This design was run with a modified .lib file in place of the original IHP SG13G2 PDK's. Gate delays, capacitances and power were changed (see the excerpt below), so these are not the results of the original IHP SG13G2. The PDK's .lef, .gds and wire RC files are unchanged.

--- src/rtl/itlb_refill_ctrl.sv ---
// ITLB refill controller: detects lookup misses, issues page-table walks, picks a
// victim entry and drives the tag-array write port. Owns entry valid bits and RR pointer.
module itlb_refill_ctrl #(
  parameter int unsigned ENTRY_NUM = 8,
  parameter int unsigned VPN_WD    = 27,
  parameter int unsigned ASID_WD   = 16,
  parameter int unsigned PPN_WD    = 44
) (
  input  logic                 clk_i,
  input  logic                 rstn_i,
  input  logic                 tlb_flush_i,
  input  logic                 lookup_valid_i,
  input  logic [VPN_WD-1:0]    lookup_vpn_i,
  input  logic [ASID_WD-1:0]   lookup_asid_i,
  input  logic [ENTRY_NUM-1:0] entry_hit_i,
  output logic                 ptw_req_valid_o,
  input  logic                 ptw_req_ready_i,
  output logic [VPN_WD-1:0]    ptw_req_vpn_o,
  output logic [ASID_WD-1:0]   ptw_req_asid_o,
  input  logic                 ptw_resp_valid_i,
  input  logic                 ptw_resp_fault_i,
  input  logic [PPN_WD-1:0]    ptw_resp_ppn_i,
  input  logic                 ptw_resp_g_i,
  output logic [ENTRY_NUM-1:0] write_en_o,
  output logic [VPN_WD-1:0]    write_vpn_o,
  output logic [ASID_WD-1:0]   write_asid_o,
  output logic [PPN_WD-1:0]    write_ppn_o,
  output logic                 write_g_o,
  output logic [ENTRY_NUM-1:0] entry_valid_o,
  output logic                 miss_busy_o,
  output logic                 fault_o
);

  localparam int unsigned IDX_WD = $clog2(ENTRY_NUM);

  typedef enum logic [1:0] {S_IDLE, S_REQ, S_WAIT, S_WRITE} state_e;

  state_e               state_q, state_d;
  logic [VPN_WD-1:0]    vpn_q, vpn_d;
  logic [ASID_WD-1:0]   asid_q, asid_d;
  logic [PPN_WD-1:0]    ppn_q, ppn_d;
  logic                 g_q, g_d;
  logic [IDX_WD-1:0]    victim_q, victim_d;
  logic [IDX_WD-1:0]    rr_q, rr_d;
  logic [ENTRY_NUM-1:0] valid_q, valid_d;
  logic                 kill_q, kill_d;
  logic                 fault_q, fault_d;

  logic                 qual_hit;
  logic                 any_inv;
  logic [IDX_WD-1:0]    inv_idx;

  // Lowest-index invalid entry; scanning downward lets the lowest index win.
  always_comb begin
    any_inv = 1'b0;
    inv_idx = '0;
    for (int unsigned i = ENTRY_NUM; i > 0; i--) begin
      if (!valid_q[i-1]) begin
        any_inv = 1'b1;
        inv_idx = IDX_WD'(i-1);
      end
    end
  end

  assign qual_hit = |(entry_hit_i & valid_q);

  always_comb begin
    state_d  = state_q;
    vpn_d    = vpn_q;
    asid_d   = asid_q;
    ppn_d    = ppn_q;
    g_d      = g_q;
    victim_d = victim_q;
    rr_d     = rr_q;
    valid_d  = valid_q;
    fault_d  = 1'b0;

    unique case (state_q)
      S_IDLE: begin
        if (lookup_valid_i && !qual_hit && !tlb_flush_i) begin
          vpn_d   = lookup_vpn_i;
          asid_d  = lookup_asid_i;
          state_d = S_REQ;
        end
      end
      S_REQ: begin
        if (ptw_req_ready_i) state_d = S_WAIT;
      end
      S_WAIT: begin
        if (ptw_resp_valid_i) begin
          if (kill_q || tlb_flush_i) begin
            state_d = S_IDLE;
          end else if (ptw_resp_fault_i) begin
            fault_d = 1'b1;
            state_d = S_IDLE;
          end else begin
            ppn_d   = ptw_resp_ppn_i;
            g_d     = ptw_resp_g_i;
            state_d = S_WRITE;
            if (any_inv) begin
              victim_d = inv_idx;
            end else begin
              victim_d = rr_q;
              rr_d     = rr_q + IDX_WD'(1);
            end
          end
        end
      end
      S_WRITE: begin
        state_d = S_IDLE;
        if (!tlb_flush_i) valid_d[victim_q] = 1'b1;
      end
      default: state_d = S_IDLE;
    endcase

    if (tlb_flush_i) begin
      valid_d = '0;
      rr_d    = '0;
    end
    kill_d = (state_d == S_IDLE) ? 1'b0 : (kill_q | tlb_flush_i);
  end

  always_ff @(posedge clk_i or negedge rstn_i) begin
    if (!rstn_i) begin
      state_q  <= S_IDLE;
      vpn_q    <= '0;
      asid_q   <= '0;
      ppn_q    <= '0;
      g_q      <= 1'b0;
      victim_q <= '0;
      rr_q     <= '0;
      valid_q  <= '0;
      kill_q   <= 1'b0;
      fault_q  <= 1'b0;
    end else begin
      state_q  <= state_d;
      vpn_q    <= vpn_d;
      asid_q   <= asid_d;
      ppn_q    <= ppn_d;
      g_q      <= g_d;
      victim_q <= victim_d;
      rr_q     <= rr_d;
      valid_q  <= valid_d;
      kill_q   <= kill_d;
      fault_q  <= fault_d;
    end
  end

  assign ptw_req_valid_o = (state_q == S_REQ);
  assign ptw_req_vpn_o   = vpn_q;
  assign ptw_req_asid_o  = asid_q;
  // Flush must cancel the write in the very cycle it arrives, so it gates the enable directly.
  assign write_en_o      = (state_q == S_WRITE && !tlb_flush_i) ?
                           ({{(ENTRY_NUM-1){1'b0}}, 1'b1} << victim_q) : '0;
  assign write_vpn_o     = vpn_q;
  assign write_asid_o    = asid_q;
  assign write_ppn_o     = ppn_q;
  assign write_g_o       = g_q;
  assign entry_valid_o   = valid_q;
  assign miss_busy_o     = (state_q != S_IDLE);
  assign fault_o         = fault_q;

endmodule

--- config.mk ---
export PLATFORM = ihp-sg13g2
export DESIGN_NAME = itlb_refill_ctrl
export DESIGN_NICKNAME = d
export VERILOG_FILES = /design/src/rtl/itlb_refill_ctrl.sv
export SDC_FILE = /design/constraint.sdc
export NUM_CORES = 1
export LEC_CHECK = 0
export BUFFER_PORTS_ARGS = -buffer_cell sg13g2_buf_2
export CORE_MARGIN = 17
export CORE_UTILIZATION = 35
export CTS_BUF_LIST = sg13g2_buf_4 sg13g2_buf_8 sg13g2_buf_16
export CTS_CLUSTER_DIAMETER = 150
export CTS_CLUSTER_SIZE = 6
export DETAILED_ROUTE_END_ITERATION = 7
export LIB_FILES = /design/modified/sg13g2_stdcell_typ_1p20V_25C.lib
export PLACE_DENSITY = 0.67
export SLEW_MARGIN = 30
export SYNTH_ARGS = -nofsm -noshare
export SYNTH_HDL_FRONTEND = slang
export SYNTH_SLANG_ARGS = --single-unit
--- constraint.sdc ---
create_clock -name clk_i -period 1.3 [get_ports clk_i]
set_clock_uncertainty 0.05 [all_clocks]
set_input_delay 0.13 -clock clk_i [delete_from_list [all_inputs] [get_ports clk_i]]
set_output_delay 0.13 -clock clk_i [all_outputs]
set_load 0.05 [all_outputs]
--- ihp-sg13g2_excerpts/config.mk ---
# From ihp-sg13g2/config.mk (excerpt)
# A value set with ?= is a default, which the design's own settings replace.
export DONT_USE_CELLS += \
sg13g2_lgcp_1 \
sg13g2_sighold \
sg13g2_slgcp_1 \
sg13g2_dfrbp_2
export CORE_MARGIN ?= 17.5
export PLACE_DENSITY ?= 0.65
export MIN_ROUTING_LAYER    ?= Metal2
export MAX_ROUTING_LAYER    ?= Metal5
--- ihp-sg13g2_excerpts/tech.lef ---
# From ihp-sg13g2/lef/sg13g2_tech.lef (excerpt)
LAYER Metal1
  TYPE ROUTING ;
  DIRECTION HORIZONTAL ;
  PITCH 0.42 ;
  WIDTH 0.16 ;
END Metal1
LAYER Metal2
  TYPE ROUTING ;
  DIRECTION VERTICAL ;
  PITCH 0.48 ;
  WIDTH 0.20 ;
END Metal2
LAYER Metal3
  TYPE ROUTING ;
  DIRECTION HORIZONTAL ;
  PITCH 0.42 ;
  WIDTH 0.20 ;
END Metal3
LAYER Metal4
  TYPE ROUTING ;
  DIRECTION VERTICAL ;
  PITCH 0.48 ;
  WIDTH 0.20 ;
END Metal4
LAYER Metal5
  TYPE ROUTING ;
  DIRECTION HORIZONTAL ;
  PITCH 0.42 ;
  WIDTH 0.20 ;
END Metal5
# From ihp-sg13g2/lef/sg13g2_stdcell.lef (excerpt)
SITE CoreSite
  CLASS CORE ;
  SIZE 0.48 BY 3.78 ;
END CoreSite
--- ihp-sg13g2_excerpts/setRC.tcl ---
# From ihp-sg13g2/setRC.tcl (excerpt)
# Resistance in kohm and capacitance in pF, per um of wire. Final timing uses extracted values instead.
set_layer_rc -layer Metal2 -resistance 2.53519E-03 -capacitance 1.69121E-04
set_layer_rc -layer Metal3 -resistance 1.54329E-03 -capacitance 1.82832E-04
set_layer_rc -layer Metal4 -resistance 6.31424E-04 -capacitance 1.66454E-04
set_layer_rc -layer Metal5 -resistance 6.84051E-04 -capacitance 8.57431E-05
set_wire_rc -signal -resistance 2.07259E-03 -capacitance 1.73072E-04
set_wire_rc -clock -resistance 2.48603E-03 -capacitance 1.44812E-04
--- ihp-sg13g2_excerpts/modified/cells.lib ---
/* modified .lib (not the original values) */
/* An excerpt, not the whole library; the values are the modified ones that the flow read. Cells:
   for some kinds of gate, the type with the most total area after synthesis of run 1. It also
   covers part of the worst setup path after layout of run 1. Some of that path's arcs have their
   delay table, with only the index points near the path's slews and loads. Further tables are
   examples, with their first few index points only. Everything else is left out. */
/* /design/modified/sg13g2_stdcell_typ_1p20V_25C.lib (modified) */
library (sg13g2_stdcell_typ_1p20V_25C) {
  delay_model : table_lookup;
  capacitive_load_unit (1,pf);
  leakage_power_unit : "1pW";
  time_unit : "1ns";
  voltage_unit : "1V";
  nom_voltage : 1.2;
  power_lut_template (POWER_7x7ds1) {
    variable_1 : input_transition_time;
    variable_2 : total_output_net_capacitance;
  }
  lu_table_template (TIMING_DELAY_7x7ds1) {
    variable_1 : input_net_transition;
    variable_2 : total_output_net_capacitance;
  }
  power_lut_template (passive_POWER_7x1ds1) {
    variable_1 : input_transition_time;
  }
  cell (sg13g2_a21o_1) {
    area : 12.7008;
    cell_leakage_power : 104.475;
    pin (X) {
      direction : "output";
      function : "((A1*A2)+B1)";
      max_capacitance : 0.3;
      timing () {
        related_pin : "A1";
        timing_sense : positive_unate;
        timing_type : combinational;
        cell_rise (TIMING_DELAY_7x7ds1) {
          index_1 ("0.0186, 0.0966");
          index_2 ("0.001, 0.0234, 0.039");
          values ( \
            "0.0621919, 0.116624, 0.150514", \
            "0.0898151, 0.144343, 0.178217" \
          );
        }
      }
    }
    pin (A1) {
      direction : "input";
      capacitance : 0.00290781;
    }
    pin (A2) {
      direction : "input";
      capacitance : 0.00300385;
    }
    pin (B1) {
      direction : "input";
      capacitance : 0.00281584;
    }
  }
  cell (sg13g2_and2_1) {
    area : 9.072;
    cell_leakage_power : 78.4377;
    pin (X) {
      direction : "output";
      function : "(A*B)";
      max_capacitance : 0.3;
      timing () {
        related_pin : "A";
        timing_sense : positive_unate;
        timing_type : combinational;
        cell_rise (TIMING_DELAY_7x7ds1) {
          index_1 ("0.0186, 0.0966");
          index_2 ("0.001, 0.0234");
          values ( \
            "0.0457453, 0.0932066", \
            "0.0679562, 0.116089" \
          );
        }
      }
    }
    pin (A) {
      direction : "input";
      capacitance : 0.00211032;
    }
    pin (B) {
      direction : "input";
      capacitance : 0.00210498;
    }
  }
  cell (sg13g2_buf_1) {
    area : 7.2576;
    cell_leakage_power : 88.2536;
    pin (X) {
      direction : "output";
      function : "A";
      max_capacitance : 0.3;
      internal_power () {
        related_pin : "A";
        rise_power (POWER_7x7ds1) {
          index_1 ("0.0186, 0.0966");
          index_2 ("0.001, 0.0234, 0.039");
          values ( \
            "0.00394295, 0.00422585, 0.00421858", \
            "0.0037557, 0.00398759, 0.00404058" \
          );
        }
      }
    }
    pin (A) {
      direction : "input";
      capacitance : 0.00276134;
    }
  }
  cell (sg13g2_buf_2) {
    area : 9.072;
    pin (X) {
      direction : "output";
      function : "A";
      max_capacitance : 0.6;
      timing () {
        related_pin : "A";
        timing_sense : positive_unate;
        timing_type : combinational;
        cell_fall (TIMING_DELAY_7x7ds1) {
          index_1 ("0.0966, 0.174, 0.3294");
          index_2 ("0.001, 0.0468");
          values ( \
            "0.113875, 0.187374", \
            "0.141783, 0.217511", \
            "0.181156, 0.262451" \
          );
        }
      }
    }
    pin (A) {
      direction : "input";
      capacitance : 0.0031955;
    }
  }
  cell (sg13g2_buf_8) {
    area : 23.5872;
    pin (X) {
      direction : "output";
      function : "A";
      max_capacitance : 2.4;
      timing () {
        related_pin : "A";
        timing_sense : positive_unate;
        timing_type : combinational;
        cell_rise (TIMING_DELAY_7x7ds1) {
          index_1 ("0.0186, 0.0966");
          index_2 ("0.001, 0.1872, 0.312");
          values ( \
            "0.0653684, 0.150592, 0.201916", \
            "0.109604, 0.196203, 0.247353" \
          );
        }
      }
    }
    pin (A) {
      direction : "input";
      capacitance : 0.0104503;
    }
  }
  cell (sg13g2_dfrbpq_1) {
    area : 48.9888;
    cell_leakage_power : 326.73;
    pin (Q) {
      direction : "output";
      function : "IQ";
      max_capacitance : 0.3;
    }
    pin (CLK) {
      direction : "input";
      capacitance : 0.00279738;
      internal_power () {
        rise_power (passive_POWER_7x1ds1) {
          index_1 ("0.0186, 0.0966");
          values ( \
            "0.00916884, 0.00884821" \
          );
        }
      }
    }
    pin (D) {
      direction : "input";
      capacitance : 0.00143382;
    }
    pin (RESET_B) {
      direction : "input";
      capacitance : 0.00513753;
    }
    ff (IQ,IQN) {
      clear : "RESET_B'";
      clocked_on : "CLK";
      next_state : "D";
    }
  }
  cell (sg13g2_dfrbpq_2) {
    area : 50.8032;
    pin (Q) {
      direction : "output";
      function : "IQ";
      max_capacitance : 0.6;
      timing () {
        related_pin : "CLK";
        timing_sense : non_unate;
        timing_type : rising_edge;
        cell_rise (TIMING_DELAY_7x7ds1) {
          index_1 ("0.0186, 0.0966, 0.174");
          index_2 ("0.001, 0.0468, 0.078");
          values ( \
            "0.184227, 0.26317, 0.311084", \
            "0.225531, 0.304464, 0.352342", \
            "0.253787, 0.332702, 0.380535" \
          );
        }
      }
    }
    pin (CLK) {
      direction : "input";
      capacitance : 0.00280685;
    }
    pin (D) {
      direction : "input";
      capacitance : 0.00143751;
    }
    pin (RESET_B) {
      direction : "input";
      capacitance : 0.00518203;
    }
    ff (IQ,IQN) {
      clear : "RESET_B'";
      clocked_on : "CLK";
      next_state : "D";
    }
  }
  cell (sg13g2_inv_1) {
    area : 5.4432;
    cell_leakage_power : 40.9521;
    pin (Y) {
      direction : "output";
      function : "!(A)";
      max_capacitance : 0.3;
      timing () {
        related_pin : "A";
        timing_sense : negative_unate;
        timing_type : combinational;
        cell_rise (TIMING_DELAY_7x7ds1) {
          index_1 ("0.0186, 0.0966, 0.174");
          index_2 ("0.001, 0.0234, 0.039");
          values ( \
            "0.0224155, 0.0925376, 0.139669", \
            "0.0434184, 0.138843, 0.187853", \
            "0.0539106, 0.175523, 0.230248" \
          );
        }
      }
    }
    pin (A) {
      direction : "input";
      capacitance : 0.00338359;
    }
  }
  cell (sg13g2_mux2_1) {
    area : 18.144;
    cell_leakage_power : 115.779;
    pin (X) {
      direction : "output";
      function : "(!S*A0)+(S*A1)";
      max_capacitance : 0.3;
      timing () {
        related_pin : "A0";
        timing_sense : positive_unate;
        timing_type : combinational;
        cell_rise (TIMING_DELAY_7x7ds1) {
          index_1 ("0.0186, 0.0966, 0.174");
          index_2 ("0.001, 0.0234, 0.039");
          values ( \
            "0.0614324, 0.116346, 0.150862", \
            "0.0890472, 0.144219, 0.178811", \
            "0.107839, 0.163705, 0.198408" \
          );
        }
      }
      internal_power () {
        related_pin : "S";
        rise_power (POWER_7x7ds1) {
          index_1 ("0.0186, 0.0966, 0.174");
          index_2 ("0.001, 0.0234, 0.039");
          values ( \
            "0.00789679, 0.00822791, 0.00825184", \
            "0.00781732, 0.00813166, 0.00818246", \
            "0.00779018, 0.00804292, 0.00809651" \
          );
        }
      }
    }
    pin (A0) {
      direction : "input";
      capacitance : 0.00300299;
    }
    pin (A1) {
      direction : "input";
      capacitance : 0.00311538;
    }
    pin (S) {
      direction : "input";
      capacitance : 0.00545433;
    }
  }
  cell (sg13g2_nand2_1) {
    area : 7.2576;
    cell_leakage_power : 39.8103;
    pin (Y) {
      direction : "output";
      function : "!(A*B)";
      max_capacitance : 0.3;
    }
    pin (A) {
      direction : "input";
      capacitance : 0.0026262;
    }
    pin (B) {
      direction : "input";
      capacitance : 0.00271009;
    }
  }
  cell (sg13g2_nand4_1) {
    area : 10.8864;
    pin (Y) {
      direction : "output";
      function : "!(A*B*C*D)";
      max_capacitance : 0.3;
      timing () {
        related_pin : "B";
        timing_sense : negative_unate;
        timing_type : combinational;
        cell_fall (TIMING_DELAY_7x7ds1) {
          index_1 ("0.0186, 0.0966, 0.174");
          index_2 ("0.001, 0.0234, 0.039");
          values ( \
            "0.07977, 0.279102, 0.416116", \
            "0.108757, 0.314972, 0.452658", \
            "0.1294, 0.348986, 0.487685" \
          );
        }
      }
    }
    pin (A) {
      direction : "input";
      capacitance : 0.00261264;
    }
    pin (B) {
      direction : "input";
      capacitance : 0.00273941;
    }
    pin (C) {
      direction : "input";
      capacitance : 0.00275645;
    }
    pin (D) {
      direction : "input";
      capacitance : 0.0027294;
    }
  }
  cell (sg13g2_nor2_1) {
    area : 7.2576;
    cell_leakage_power : 37.3156;
    pin (Y) {
      direction : "output";
      function : "!(A+B)";
      max_capacitance : 0.3;
    }
    pin (A) {
      direction : "input";
      capacitance : 0.00288865;
    }
    pin (B) {
      direction : "input";
      capacitance : 0.00277311;
    }
  }
  cell (sg13g2_nor2_2) {
    area : 10.8864;
    pin (Y) {
      direction : "output";
      function : "!(A+B)";
      max_capacitance : 0.3;
      timing () {
        related_pin : "A";
        timing_sense : negative_unate;
        timing_type : combinational;
        cell_rise (TIMING_DELAY_7x7ds1) {
          index_1 ("0.0186, 0.0966");
          index_2 ("0.001, 0.0234");
          values ( \
            "0.0342733, 0.0923966", \
            "0.0545734, 0.119101" \
          );
        }
      }
    }
    pin (A) {
      direction : "input";
      capacitance : 0.00551315;
    }
    pin (B) {
      direction : "input";
      capacitance : 0.0053241;
    }
  }
  cell (sg13g2_o21ai_1) {
    area : 9.072;
    cell_leakage_power : 78.5168;
    pin (Y) {
      direction : "output";
      function : "!((A1+A2)*B1)";
      max_capacitance : 0.3;
      timing () {
        related_pin : "A1";
        timing_sense : negative_unate;
        timing_type : combinational;
        cell_rise (TIMING_DELAY_7x7ds1) {
          index_1 ("0.0186, 0.0966");
          index_2 ("0.001, 0.0234, 0.039");
          values ( \
            "0.0407733, 0.136412, 0.2019", \
            "0.0581625, 0.15618, 0.22184" \
          );
        }
      }
    }
    pin (A1) {
      direction : "input";
      capacitance : 0.00293325;
    }
    pin (A2) {
      direction : "input";
      capacitance : 0.00290632;
    }
    pin (B1) {
      direction : "input";
      capacitance : 0.00279238;
    }
  }
  cell (sg13g2_or2_1) {
    area : 9.072;
    cell_leakage_power : 62.0433;
    pin (X) {
      direction : "output";
      function : "(A+B)";
      max_capacitance : 0.3;
      timing () {
        related_pin : "A";
        timing_sense : positive_unate;
        timing_type : combinational;
        cell_rise (TIMING_DELAY_7x7ds1) {
          index_1 ("0.0186, 0.0966, 0.174");
          index_2 ("0.001, 0.0234");
          values ( \
            "0.0665127, 0.144362", \
            "0.110366, 0.188833", \
            "0.138646, 0.21814" \
          );
        }
      }
    }
    pin (A) {
      direction : "input";
      capacitance : 0.00237;
    }
    pin (B) {
      direction : "input";
      capacitance : 0.00220524;
    }
  }
  cell (sg13g2_xnor2_1) {
    area : 14.5152;
    cell_leakage_power : 130.494;
    pin (Y) {
      direction : "output";
      function : "!(A^B)";
      max_capacitance : 0.3;
      timing () {
        related_pin : "A";
        timing_sense : non_unate;
        timing_type : combinational;
        cell_rise (TIMING_DELAY_7x7ds1) {
          index_1 ("0.0186, 0.0966, 0.174");
          index_2 ("0.001, 0.0234");
          values ( \
            "0.0489565, 0.167773", \
            "0.073744, 0.196725", \
            "0.0891425, 0.22173" \
          );
        }
      }
    }
    pin (A) {
      direction : "input";
      capacitance : 0.00601532;
    }
    pin (B) {
      direction : "input";
      capacitance : 0.00544449;
    }
  }
}
(results with the modified .lib)
# [Word level (Yosys, flattened, before mapping)]
# Index checks and enable logic that the tools add are counted.
[totals] regBits=106 input_bits=103 output_inout_bits=150 word_cells=81
[op_classes] add_sub_neg=1 magnitude_cmp=2 n_eq_ne=6 shift=1 n_mux=39 n_bitwise=5 reduce_logical=17
[op_table] cell="$mux W3" count=15
[op_table] cell="$mux W8" count=3
[op_table] cell="$mux W1" count=14
[op_table] cell="$mux W2" count=5
[op_table] cell="$and A8 B8 Y8" count=1
[op_table] cell="$or A8 B8 Y8" count=1
[op_table] cell="$pmux W2 S4" count=1
[op_table] cell="$reduce_bool A2 Y1" count=4
[op_table] cell="$reduce_or A8 Y1" count=1
[op_table] cell="$shl A1 B3 Y8 const A" count=1
[op_table] cell="$ne A2 B2 Y1 const B" count=3
[op_table] cell="$reduce_and A5 Y1" count=1
[op_table] cell="$eq A2 B2 Y1 const B" count=2
[op_table] cell="$logic_and A1 B1 Y1" count=4
[op_table] cell="$logic_not A2 Y1" count=2
[op_table] cell="$lt A3 B4 Y1 const B" count=1
[op_table] cell="$reduce_and A4 Y1" count=1
[op_table] cell="$add A3 B1 Y3 const B" count=1
[op_table] cell="$demux W1 S3" count=1
[op_table] cell="$ge A3 B1 Y1 const B" count=1
[op_table] cell="$eq A2 B1 Y1 const B" count=1
[op_table] cell="$logic_not A1 Y1" count=2
[op_table] cell="$not A1 Y1" count=2
[op_table] cell="$reduce_and A2 Y1" count=1
[op_table] cell="2 further kinds" count=2

# [Logic depth before layout (Yosys ltp)]
# Gate-level depths: netlist of run 1.
[logic_depth] word_depth=14 depth_mapped=6 depth_no_buf=4

# [Least setup slack after synthesis of run 1]
# No wires, ideal clock.
[synth_timing] path_type="flip-flop to flip-flop" start="register state_q[0]" end="register asid_q[10] (netlist: ptw_req_asid_o[10])" setup_ns=0.131 arrival_time_ns=1.273 t_required_ns=1.119 setup_slack_ns=-0.154 stages_incl_launch_ff=7 n_path_buf=2 synth_period_minus_slack_ns=1.454 path_cell_list="dfrbpq_1 -> or2_1 -> nand3b_1 -> or4_1 -> buf_8 -> buf_16 -> mux2_1"
[synth_between] elab_chain_cells=2
[synth_lines] element="start, declared" line="38" rtl="state_e state_q, state_d;"
[synth_lines] element="start signal, assigned" line="136" rtl="state_q <= state_d;"
[synth_lines] element="$logic_not A2 Y1" line="78" rtl="unique case (state_q)"
[synth_lines] element="$reduce_and A2 Y1 (no source line)"
[synth_lines] element="end signal, assigned" line="138" rtl="asid_q <= asid_d;"
[synth_lines] element="end, declared" line="40" rtl="logic [ASID_WD-1:0] asid_q, asid_d;"
# Every way passes these cells.
# A chain may end at the register's enable or synchronous reset.

# [Worst setup path in the final report of run 1]
[layout_timing] start="register state_q[1]" end="output port write_en_o[5]"
[layout_between] elab_chain_cells=3
[layout_lines] element="$eq A2 B2 Y1" line="153" rtl="assign write_en_o = (state_q == S_WRITE && !tlb_flush_i) ?"
[layout_lines] element="$logic_and A1 B1 Y1" line="153"
[layout_lines] element="$mux W8" line="153"
[layout_lines] element="end, declared" line="24" rtl="output logic [ENTRY_NUM-1:0] write_en_o,"
# Every way passes these cells.

# [Use of the excerpt's cells after synthesis of run 1]
[synth_cells_by_type] cell_type="dfrbpq_1" count=106 total_area_um2=5192.8
[synth_cells_by_type] cell_type="mux2_1" count=85 total_area_um2=1542.2
[synth_cells_by_type] cell_type="buf_1" count=45 total_area_um2=326.6
[synth_cells_by_type] cell_type="a21o_1" count=10 total_area_um2=127.0
[synth_cells_by_type] cell_type="nor2_1" count=11 total_area_um2=79.8
[synth_cells_by_type] cell_type="inv_1" count=12 total_area_um2=65.3
[synth_cells_by_type] cell_type="buf_2" count=5 total_area_um2=45.4
[synth_cells_by_type] cell_type="nand2_1" count=6 total_area_um2=43.5
[synth_cells_by_type] cell_type="nand4_1" count=4 total_area_um2=43.5
[synth_cells_by_type] cell_type="or2_1" count=3 total_area_um2=27.2
[synth_cells_by_type] cell_type="buf_8" count=1 total_area_um2=23.6
[synth_cells_by_type] cell_type="and2_1" count=2 total_area_um2=18.1
[synth_cells_by_type] cell_type="o21ai_1" count=2 total_area_um2=18.1
[synth_cells_by_type] cell_type="xnor2_1" count=1 total_area_um2=14.5
[synth_cells_by_type] cell_type="types not in the excerpt (13)" count=41 total_area_um2=609.4
[synth_cells_by_type] cell_type="total" count=334 total_area_um2=8177.3

# [Cell delays on the worst setup path of the routed design of run 1]
# With extracted wires. A load is pins plus wire; the timer also models wire resistance, so a delay can differ from the table's value at that load.
[layout_path_start] path_type="flip-flop to output port" launch_clock_arrival_ns=0.3891
[layout_arcs] cell_type="dfrbpq_2" pins="CLK to Q" edges="rise to rise" wire_delay_in_ns=0.0000 input_transition_ns=0.0378 fanout=2 output_load_pF=0.0177 arc_delay_ns=0.2230
[layout_arcs] cell_type="buf_8" pins="A to X" edges="rise to rise" wire_delay_in_ns=0.0002 input_transition_ns=0.0534 fanout=4 output_load_pF=0.0190 arc_delay_ns=0.0933
[layout_arcs] cell_type="nand4_1" pins="B to Y" edges="rise to fall" wire_delay_in_ns=0.0004 input_transition_ns=0.0284 fanout=2 output_load_pF=0.0116 arc_delay_ns=0.1782
[layout_arcs] cell_type="buf_2" pins="A to X" edges="fall to fall" wire_delay_in_ns=0.0001 input_transition_ns=0.1795 fanout=3 output_load_pF=0.0199 arc_delay_ns=0.1745
[layout_arcs] cell_type="nor2_2" pins="A to Y" edges="fall to rise" wire_delay_in_ns=0.0001 input_transition_ns=0.0548 fanout=2 output_load_pF=0.0186 arc_delay_ns=0.0915
[layout_arcs] cell_type="buf_8" pins="A to X" edges="rise to rise" wire_delay_in_ns=0.0002 input_transition_ns=0.0879 fanout=1 output_load_pF=0.0545 arc_delay_ns=0.1290
[layout_path_end] arrival_time_ns=1.2808 t_required_ns=1.1200 setup_slack_ns=-0.1608

(results with the modified .lib)
==> flow_summary_export.csv, run 1 <==
group,metric,value,unit
grt,grt_pass1_vias,4242,
synth,syn-cell-area,8180,um2
placement,place_hpwl,16400,um
routing,routed_wl,22600,um
sta,report.final.slew_viol_count,0,
synth,synthTopCellsByArea,"dfrbpq_1 (64%), mux2_1 (19%), buf_1 (4.0%)",
routing,routed-wl-metal4,432,um
routing,firstDrtPassIters,4,
min_path,hp-start,"tlb_flush_i",
floorplan,core_area,22400,um2
synth,synthSimpleGateAreaFrac,0.0499,
sta,fmax,685,MHz
floorplan,die-height,187,um
synth,synth_top_cell_area_share,0.635,
final_layout,final_common_cell,"buf_2",
critical_path,cp_data_required_time,1.12,ns
placement,numPlacedInstances,585,
sta,finalHoldViolations,0,
sta,period_share,1.12,
synth,ys_ff_latch,106,
grt,grt_pass1_wl,32600,um
cts,cts_tree,"done",
grt,antenna_found_initial,0,
floorplan,pin_count,253,
grt,grt_usage,0.0849,
floorplan,initial_core_util,0.365,
grt,overflow,0,
sta,setup_ws,-0.161,ns
sta,drv_fanout,1,
routing,wl_per_cell,31.5,um
cts,insertion_delay,0.39,ns
pwr,peakVddDrop,10.8,mV
sta,rsz0062_at_grt,"true",
final_layout,final_cell_mix,"buf_2 (254), dfrbpq_1 (104), dlygate4sd3_1 (94)",
final_layout,fillers,1055,
floorplan,n_tap_cell,0,
critical_path,startpoint,"state_q[1]",
synth,yosysTopAreaCell,"dfrbpq_1",
critical_path,critPathLaunchType,"register",
floorplan,die_x,187,um
synth,synth_xor_area_frac,0.00178,
status,violations,"fanout limit, setup timing",
run,maxCapViolCount,0,
synth,avgSynthCellArea,24.5,um2
synth,syn_nets,437,
floorplan,rows,39,
critical_path,endpoint_kind,"primary output",
synth,yosysSeqAreaShare,0.635,
critical_path,critical_path_class,"register to primary output",
cts,htree_levels,4,
synth,synth_compound_area_frac,0.0339,
synth,yosys_warnings,1,
sta,tightestPinTransition,0.282,ns
synth,synth_comb_area_leader,"multiplexers",
critical_path,r2r_start,"state_q[0]",
sta,slew_headroom,0.888,
final_layout,stdcell_count,718,
grt,grt_max_degree,17,
routing,wl_metal2,12400,um
sta,fin_crit,1.46,ns
cts,cts_buffers,17,
cts,clk_path_buf_depth,2,
routing,vias,3843,
routing,ant_nets,0,
pwr,cellPowerDensity,1090,nW/um2
synth,synthCells,334,
pwr,p_leak,619,nW
final_layout,drive_gt1_frac,0.444,
routing,wl_metal3,9730,um
final_layout,diodes,0,
status,status,"finished with violations",
cts,clock-sinks,106,
final_layout,nets,808,
routing,via_per_inst,5.35,
routing,drc,0,
synth,synthMuxAreaShare,0.201,
critical_path,critPathArrivalTime,1.28,ns
critical_path,worstPathMaxFanout,4,
min_path,hp-class,"input pin to register",
placement,io_buffers,252,
routing,drt_iter0_markers,111,
cts,path_clk_slew,0.04,ns
placement,globalplace.congestion,0.578,
cts,clockRootBuffer,"buf_8",
final_layout,area_growth,62.5,%
sta,setup_viol,54,
floorplan,die-area,34900,um2
placement,dpl_worst_slack,-0.0654,ns
synth,yosys.cell_types.count,27,
layout make-up:
cell class              instances  area (um2)  share of cell area
clock buffers                  17         749              0.0564
inverters                      12        65.3             0.00492
repair buffers                407        4800               0.361
multi-input cells             161        2400               0.181
flip-flops and latches        106        5200               0.391
clock inverters                15        81.6             0.00614
cells by family (layout without fill, tap and decap cells):
logic type / after synthesis / after routing
flip-flops: 106 / 106
multiplexers: 90 / 90
buffers and inverters: 67 / 451
AND/OR/NAND/NOR: 45 / 45
AO/OA/AOI/OAI: 25 / 25
XOR/XNOR: 1 / 1
critical path, stage by stage, from the launching register on:
cell	delay [ns]
dfrbpq_2	0.22
buf_8	0.09
nand4_1	0.18
buf_2	0.17
nor2_2	0.09
buf_8	0.13
stage by stage:
stage	util	setup TNS (ns)	total power, mW	instance area [um2]	hold slack [ns]
floorplan	-	-3.08	10.2	8190	0.131
global placement	0.468	-1.36	11.7	10500	0.258
detailed placement	0.468	-2.03	11.7	10500	0.259
CTS	0.588	-7.17	14.4	13200	0.0398
global route	0.592	-11.94	15.0	13300	0.0505
finish	0.592	-7.13	14.4	13300	0.0593
path summary, 6_finish.rpt:
check | end | slack, ns | cells past startpoint
max | write_en_o[5] | -0.16 | 5
min | kill_q | 0.06 | 4
max reg2reg | ptw_req_vpn_o[11] | -0.16 | 7
min reg2reg | write_ppn_o[16] | 0.27 | 1
max in group asynchronous | entry_valid_o[1] | 0.32 | 4
min in group asynchronous | ptw_req_asid_o[11] | 0.39 | 2
metal layers:
layer   track usage  vias up  share of wire
Metal5            0        -              0
Metal4      0.00154        0          0.019
Metal1            -     1966              -
Metal2        0.217     1821           0.55
Metal3        0.131       56           0.43
flip-flops by register name, indices dropped and copies added, names as in the netlist:
name,cells
entry_valid_o,8
rr_q,3
write_ppn_o,44
kill_q,1
ptw_req_asid_o,16
write_g_o,1
state_q,2
victim_q,3
fault_o,1
ptw_req_vpn_o,27
cell usage after synthesis:
master    number
nor2_1        11
mux2_2         5
o21ai_1        2
buf_1         45
nor2b_1        2
a21o_1        10
a22oi_1        5
or2_1          3
nand3b_1       3
mux2_1        85
nand3_1        3
nand2_1        6
buf_8          1
xnor2_1        1
nand2b_1       3
and2_1         2
dfrbpq_1     106
a221oi_1       1
or4_1          1
buf_16         4
nand4_1        4
nor3_1         4
a21oi_1        7
inv_1         12
buf_2          5
and3_1         1
nor4_1         2
power by group:
part	internal [mW]	switching, mW
combinational	1.79	4.43
clock	1.32	1.05
sequential	5.19	0.635
what timing repair did:
item / in CTS / in global routing
hold buffers: 94 / 0
setup buffers: 4 / 4
gates resized for setup: 36 / 10
pin swaps: 7 / 5
endpoints found under the hold margin: 96 / 0
gates cloned: 0 / 0
setup endpoints to repair: 52 / 60
Note: power is estimated with default switching activity, not from simulation.
==> run 2, diff against run 1 <==
--- a/config.mk
+++ b/config.mk
@@ -5,7 +5,7 @@
 export SDC_FILE = /design/constraint.sdc
 export NUM_CORES = 1
 export LEC_CHECK = 0
-export BUFFER_PORTS_ARGS = -buffer_cell sg13g2_buf_2
+export BUFFER_PORTS_ARGS = -buffer_cell sg13g2_buf_4
 export CORE_MARGIN = 17
 export CORE_UTILIZATION = 35
 export CTS_BUF_LIST = sg13g2_buf_4 sg13g2_buf_8 sg13g2_buf_16
(results with the modified .lib)
==> flow_summary_export.csv, run 2 (synthesized netlist as in run 1, its figures left out) <==
group,metric,value,unit
floorplan,die-height,187,um
sta,period_share,1.17,
floorplan,initial_core_util,0.365,
pwr,p_leak,557,nW
pwr,cellPowerDensity,1020,nW/um2
grt,gr-usage-metal3,0.134,
grt,grt_pass1_wl,33300,um
floorplan,core_area,22400,um2
final_layout,largest_register_ffs,44,
cts,clockRootBuffer,"buf_8",
routing,ant_nets,0,
placement,placed_area,12000,um2
routing,vias,3791,
final_layout,final_cell_mix,"buf_4 (243), dfrbpq_1 (104), dlygate4sd3_1 (94)",
final_layout,post-route-util,0.666,
final_layout,drive_gt1_frac,0.446,
cts,path_clk_slew,0.04,ns
final_layout,fillers,945,
routing,routed_wl,23000,um
placement,globalplace.congestion,0.570,
pwr,combPwrFrac,0.456,
cts,clk_path_buf_depth,2,
critical_path,worstPathMaxFanout,4,
status,status,"finished with violations",
grt,overflow,0,
pwr,switchingPower,6.29,mW
grt,antenna_found_initial,0,
final_layout,stdcell_count,727,
routing,wl_per_cell,31.6,um
critical_path,endpoint_kind,"primary output",
routing,firstDrtPassIters,4,
run,maxCapViolCount,0,
grt,grt_usage,0.0864,
grt,grt_util_metal4,0.000898,
floorplan,die_x,187,um
placement,io_buffers,252,
final_layout,nets,817,
critical_path,critPathLaunchType,"register",
critical_path,worst_r2r_path_depth,8,
grt,grt_pass1_vias,4309,
final_layout,diodes,0,
floorplan,rows,39,
final_layout,final_common_cell,"buf_4",
cts,insertion_delay,0.39,ns
routing,via_per_inst,5.21,
grt,globalRoutemetal2Util,0.220,
min_path,hp-class,"input pin to register",
pwr,seqPwrFrac,0.389,
critical_path,critical_path_class,"register to primary output",
pwr,peakVddDrop,14.0,mV
sta,setup_ws,-0.224,ns
sta,fin_setup_tns,-8.13,ns
critical_path,cp_data_required_time,1.12,ns
pwr,p_int,8.95,mW
grt,grt_max_degree,17,
critical_path,critPathArrivalTime,1.34,ns
min_path,min_path_cells,4,
sta,slew_headroom,0.890,
sta,fin_crit,1.52,ns
placement,place_hpwl,16900,um
cts,htree_levels,4,
status,violations,"fanout limit, setup timing",
pwr,pwr-share-clk,0.155,
sta,tightestPinTransition,0.275,ns
routing,drc,0,
floorplan,die-area,34900,um2
cts,cts_tree,"done",
cts,clock-sinks,106,
sta,report.final.slew_viol_count,0,
routing,drt_iter0_markers,234,
final_layout,finalInstanceArea,14900,um2
pwr,switching_share,0.413,
sta,setup_viol,99,
cts,cts_buffers,17,
placement,numPlacedInstances,587,
floorplan,pin_count,253,
grt,gr-max-usage-layer,"Metal2",
sta,rsz0062_at_grt,"true",
sta,fmax,656,MHz
floorplan,n_tap_cell,0,
final_layout,area_growth,82.7,%
sta,drv_fanout,1,
placement,dpl_worst_slack,-0.0761,ns
sta,finalHoldViolations,0,
critical_path,ff2ff_setup_slack,-0.13,ns
-- run 2: cell types whose count changed in the layout (fill, tap and decap cells not counted), moves of 2 or more --
| cell | before | now |
|---|---|---|
| buf_2 | 254 | 10 |
| buf_4 | 3 | 243 |
| buf_16 | 19 | 27 |
| buf_1 | 29 | 36 |
| buf_8 | 25 | 23 |
-- run 2: power groups by stage --
| stage | sequential, mW | clock (mW) | combinational (mW) |
|---|---|---|---|
| detailed placement | 5.94 | 0 | 6.55 |
| CTS | 5.92 | 2.42 | 6.82 |
| finish | 5.93 | 2.36 | 6.95 |
| global placement | 5.91 | 0 | 6.52 |
| global route | 6.05 | 2.54 | 7.22 |
| floorplan | 7.78 | 0 | 2.38 |
-- run 2: final cells by class --
class | count | area (um2) | area share
clock inverters | 15 | 81.6 | 0.00546
inverters | 12 | 65.3 | 0.00437
multi-input cells | 161 | 2420 | 0.162
flip-flops and latches | 106 | 5200 | 0.348
repair buffers | 416 | 6430 | 0.430
clock buffers | 17 | 749 | 0.0502
-- run 2: timing repair --
item                                   in CTS  in global routing
pin swaps                                   9                 12
endpoints found under the hold margin      99                  0
setup buffers                              11                  8
cloned                                      0                  0
setup endpoints to repair                  88                106
gates resized for setup                    29                 27
hold buffers                               94                  0
-- run 2: path summary, 6_finish.rpt --
kind                                 from                 to
max in group asynchronous          rstn_i   entry_valid_o[6]
hold / removal                tlb_flush_i             kill_q
hold reg to reg            write_ppn_o[6]     write_ppn_o[6]
setup / recovery               state_q[0]      write_en_o[0]
min in group asynchronous          rstn_i  ptw_req_asid_o[7]
setup reg to reg               state_q[0]    write_ppn_o[34]
-- run 2: stage by stage --
step / power [mW] / hold WS [ns]
3_3_place_gp: 12.4 / 0.244
2_1_floorplan: 10.2 / 0.131
5_1_grt: 15.8 / 0.0578
4_1_cts: 15.2 / 0.0351
3_5_place_dp: 12.5 / 0.244
6_report: 15.2 / 0.0464
-- run 2: critical path, cell delays in order, from the launching register on --
cell and delay [ns]:
dfrbpq_2 0.23, buf_8 0.09, buf_8 0.08, nand4_1 0.14, buf_4 0.15, nor3_2 0.12, buf_8 0.15
-- run 2: per-layer routing --
| metal | wire, um | share of wire | up-vias |
|---|---|---|---|
| Metal1 | - | - | 1974 |
| Metal2 | 12700 | 0.55 | 1756 |
| Metal3 | 9970 | 0.43 | 57 |
| Metal4 | 280 | 0.012 | 4 |
| Metal5 | 2 | 0.000087 | - |
==> run 3, diff against run 2 <==
--- a/config.mk
+++ b/config.mk
@@ -14,6 +14,7 @@
 export DETAILED_ROUTE_END_ITERATION = 7
 export LIB_FILES = /design/modified/sg13g2_stdcell_typ_1p20V_25C.lib
 export PLACE_DENSITY = 0.67
+export REMOVE_ABC_BUFFERS = 1
 export SLEW_MARGIN = 30
 export SYNTH_ARGS = -nofsm -noshare
 export SYNTH_HDL_FRONTEND = slang
(results with the modified .lib)
==> flow_summary_export.csv, run 3 (synthesized netlist as in run 1, its figures left out) <==
group,metric,value,unit
status,status,"finished with violations",
status,violations,"fanout limit, setup timing",
min_path,hp-start,"tlb_flush_i",
sta,tightestPinTransition,0.261,ns
critical_path,endpoint_kind,"register",
routing,drt_iter0_markers,164,
floorplan,n_tap_cell,0,
cts,cts_tree,"done",
routing,via_per_inst,5.18,
floorplan,die-area,34900,um2
placement,globalplace.congestion,0.567,
critical_path,r2r_start,"state_q[0]",
final_layout,final_cell_mix,"buf_4 (245), dfrbpq_1 (105), dlygate4sd3_1 (92)",
cts,htree_levels,4,
placement,numPlacedInstances,591,
floorplan,initial_core_util,0.365,
grt,antenna_found_initial,0,
grt,globalRoutemetal2Util,0.213,
cts,path_clk_slew,0.04,ns
final_layout,fillers,928,
pwr,p_leak,567,nW
grt,grt_pass1_wl,33100,um
critical_path,worstPathMaxFanout,8,
sta,slew_headroom,0.896,
floorplan,rows,39,
sta,whs,0.0579,ns
sta,setup_viol,90,
critical_path,worst_path_largest_cell_delay,0.29,ns
final_layout,largest_register_ffs,44,
sta,setup_ws,-0.112,ns
critical_path,cp_top_family,"simple AND/OR/NAND/NOR gates",
run,maxCapViolCount,0,
routing,ant_nets,0,
grt,gr-usage-metal3,0.135,
sta,fmax,708,MHz
sta,fin_crit,1.41,ns
placement,place_hpwl,16500,um
sta,period_share,1.09,
critical_path,startpoint,"state_q[0]",
grt,grt_usage,0.0850,
sta,finalHoldViolations,0,
sta,rsz0062_at_grt,"true",
pwr,peakVddDrop,12.4,mV
routing,firstDrtPassIters,4,
cts,clockRootBuffer,"buf_8",
final_layout,diodes,0,
critical_path,cp_data_required_time,1.52,ns
routing,routed_wl,22600,um
critical_path,cp_common_cell,"buf_16",
final_layout,final_common_cell,"buf_4",
sta,report.final.slew_viol_count,0,
final_layout,nets,823,
cts,clock-sinks,106,
cts,clk_path_buf_depth,2,
final_layout,drive_gt1_frac,0.450,
floorplan,core_area,22400,um2
pwr,cellPowerDensity,1020,nW/um2
critical_path,crit_chain,"or2_1 > nand3b_1 > or4_1 > buf_8 > buf_16 > buf_16 > mux2_2",
floorplan,die_x,187,um
placement,io_buffers,252,
cts,insertion_delay,0.38,ns
sta,drv_fanout,1,
critical_path,cpMaxStageDelayCell,"or4_1",
critical_path,critical_path_class,"register to register",
critical_path,critPathLaunchType,"register",
final_layout,stdcell_count,724,
routing,drc,0,
floorplan,die-height,187,um
floorplan,pin_count,253,
cts,cts_buffers,17,
routing,wl_per_cell,31.2,um
grt,grt_util_metal4,0.000770,
grt,gr-max-usage-layer,"Metal2",
min_path,hp-class,"input pin to register",
grt,grt_pass1_vias,4235,
critical_path,crit_buf_inv,3,
routing,vias,3752,
final_layout,area_growth,81.4,%
critical_path,critPathArrivalTime,1.63,ns
grt,grt_max_degree,17,
grt,overflow,0,
## run 3: worst paths after layout
kind	endpoint	slack (ns)	cells after the start
max reg2reg	ptw_req_asid_o[4]	-0.11	7
min	rr_q[1]	0.06	4
max	ptw_req_asid_o[4]	-0.11	7
max in group asynchronous	ptw_req_asid_o[0]	0.24	4
min reg2reg	write_ppn_o[5]	0.27	1
min in group asynchronous	write_ppn_o[42]	0.42	2
## run 3: area by class of cell
class                      instances  area, um2  area share
timing repair buffer             422       6380       0.430
sequential                       106       5190       0.350
multi-input combinational        161       2410       0.163
clock buffer                      17        749      0.0505
inverter                          12       65.3     0.00440
clock inverter                     6       32.7     0.00220
## run 3: worst register-to-register path: stages, from the launching register on
cell	delay [ns]
dfrbpq_2	0.22
or2_1	0.14
nand3b_1	0.12
or4_1	0.29
buf_8	0.15
buf_16	0.11
buf_16	0.09
mux2_2	0.11
## run 3: what timing repair did
action                                  4_1_cts  5_1_grt
hold endpoints to repair                     93        0
endpoints found under the setup margin       82      100
hold buffers                                 93        0
gates resized for setup                      45       14
pin swaps                                     9       10
setup buffers                                15        4
## run 3: metrics by stage
stage                     worst slack (ns)  TNS, ns  instance area, um2  power, mW  utilization
after global placement              -0.150    -1.77               11900       12.4        0.531
after detailed placement            -0.207    -3.35               11900       12.4        0.531
after floorplan                      -1.74  -114.58                7600       9.91            -
after CTS                           -0.145    -4.46               14700       15.1        0.657
final                               -0.112    -5.05               14800       15.1        0.661
after global routing                -0.202   -13.06               14800       15.6        0.661
## run 3: layer usage
metal | routed length [um] | part of all wire
Metal2 | 12100 | 0.54
Metal4 | 342 | 0.015
Metal5 | 0 | 0
Metal3 | 10100 | 0.45
## run 3: where the power goes
| part | switching (mW) | internal (mW) |
|---|---|---|
| Sequential | 0.742 | 5.19 |
| Combinational | 4.46 | 2.38 |
| Clock | 0.988 | 1.30 |
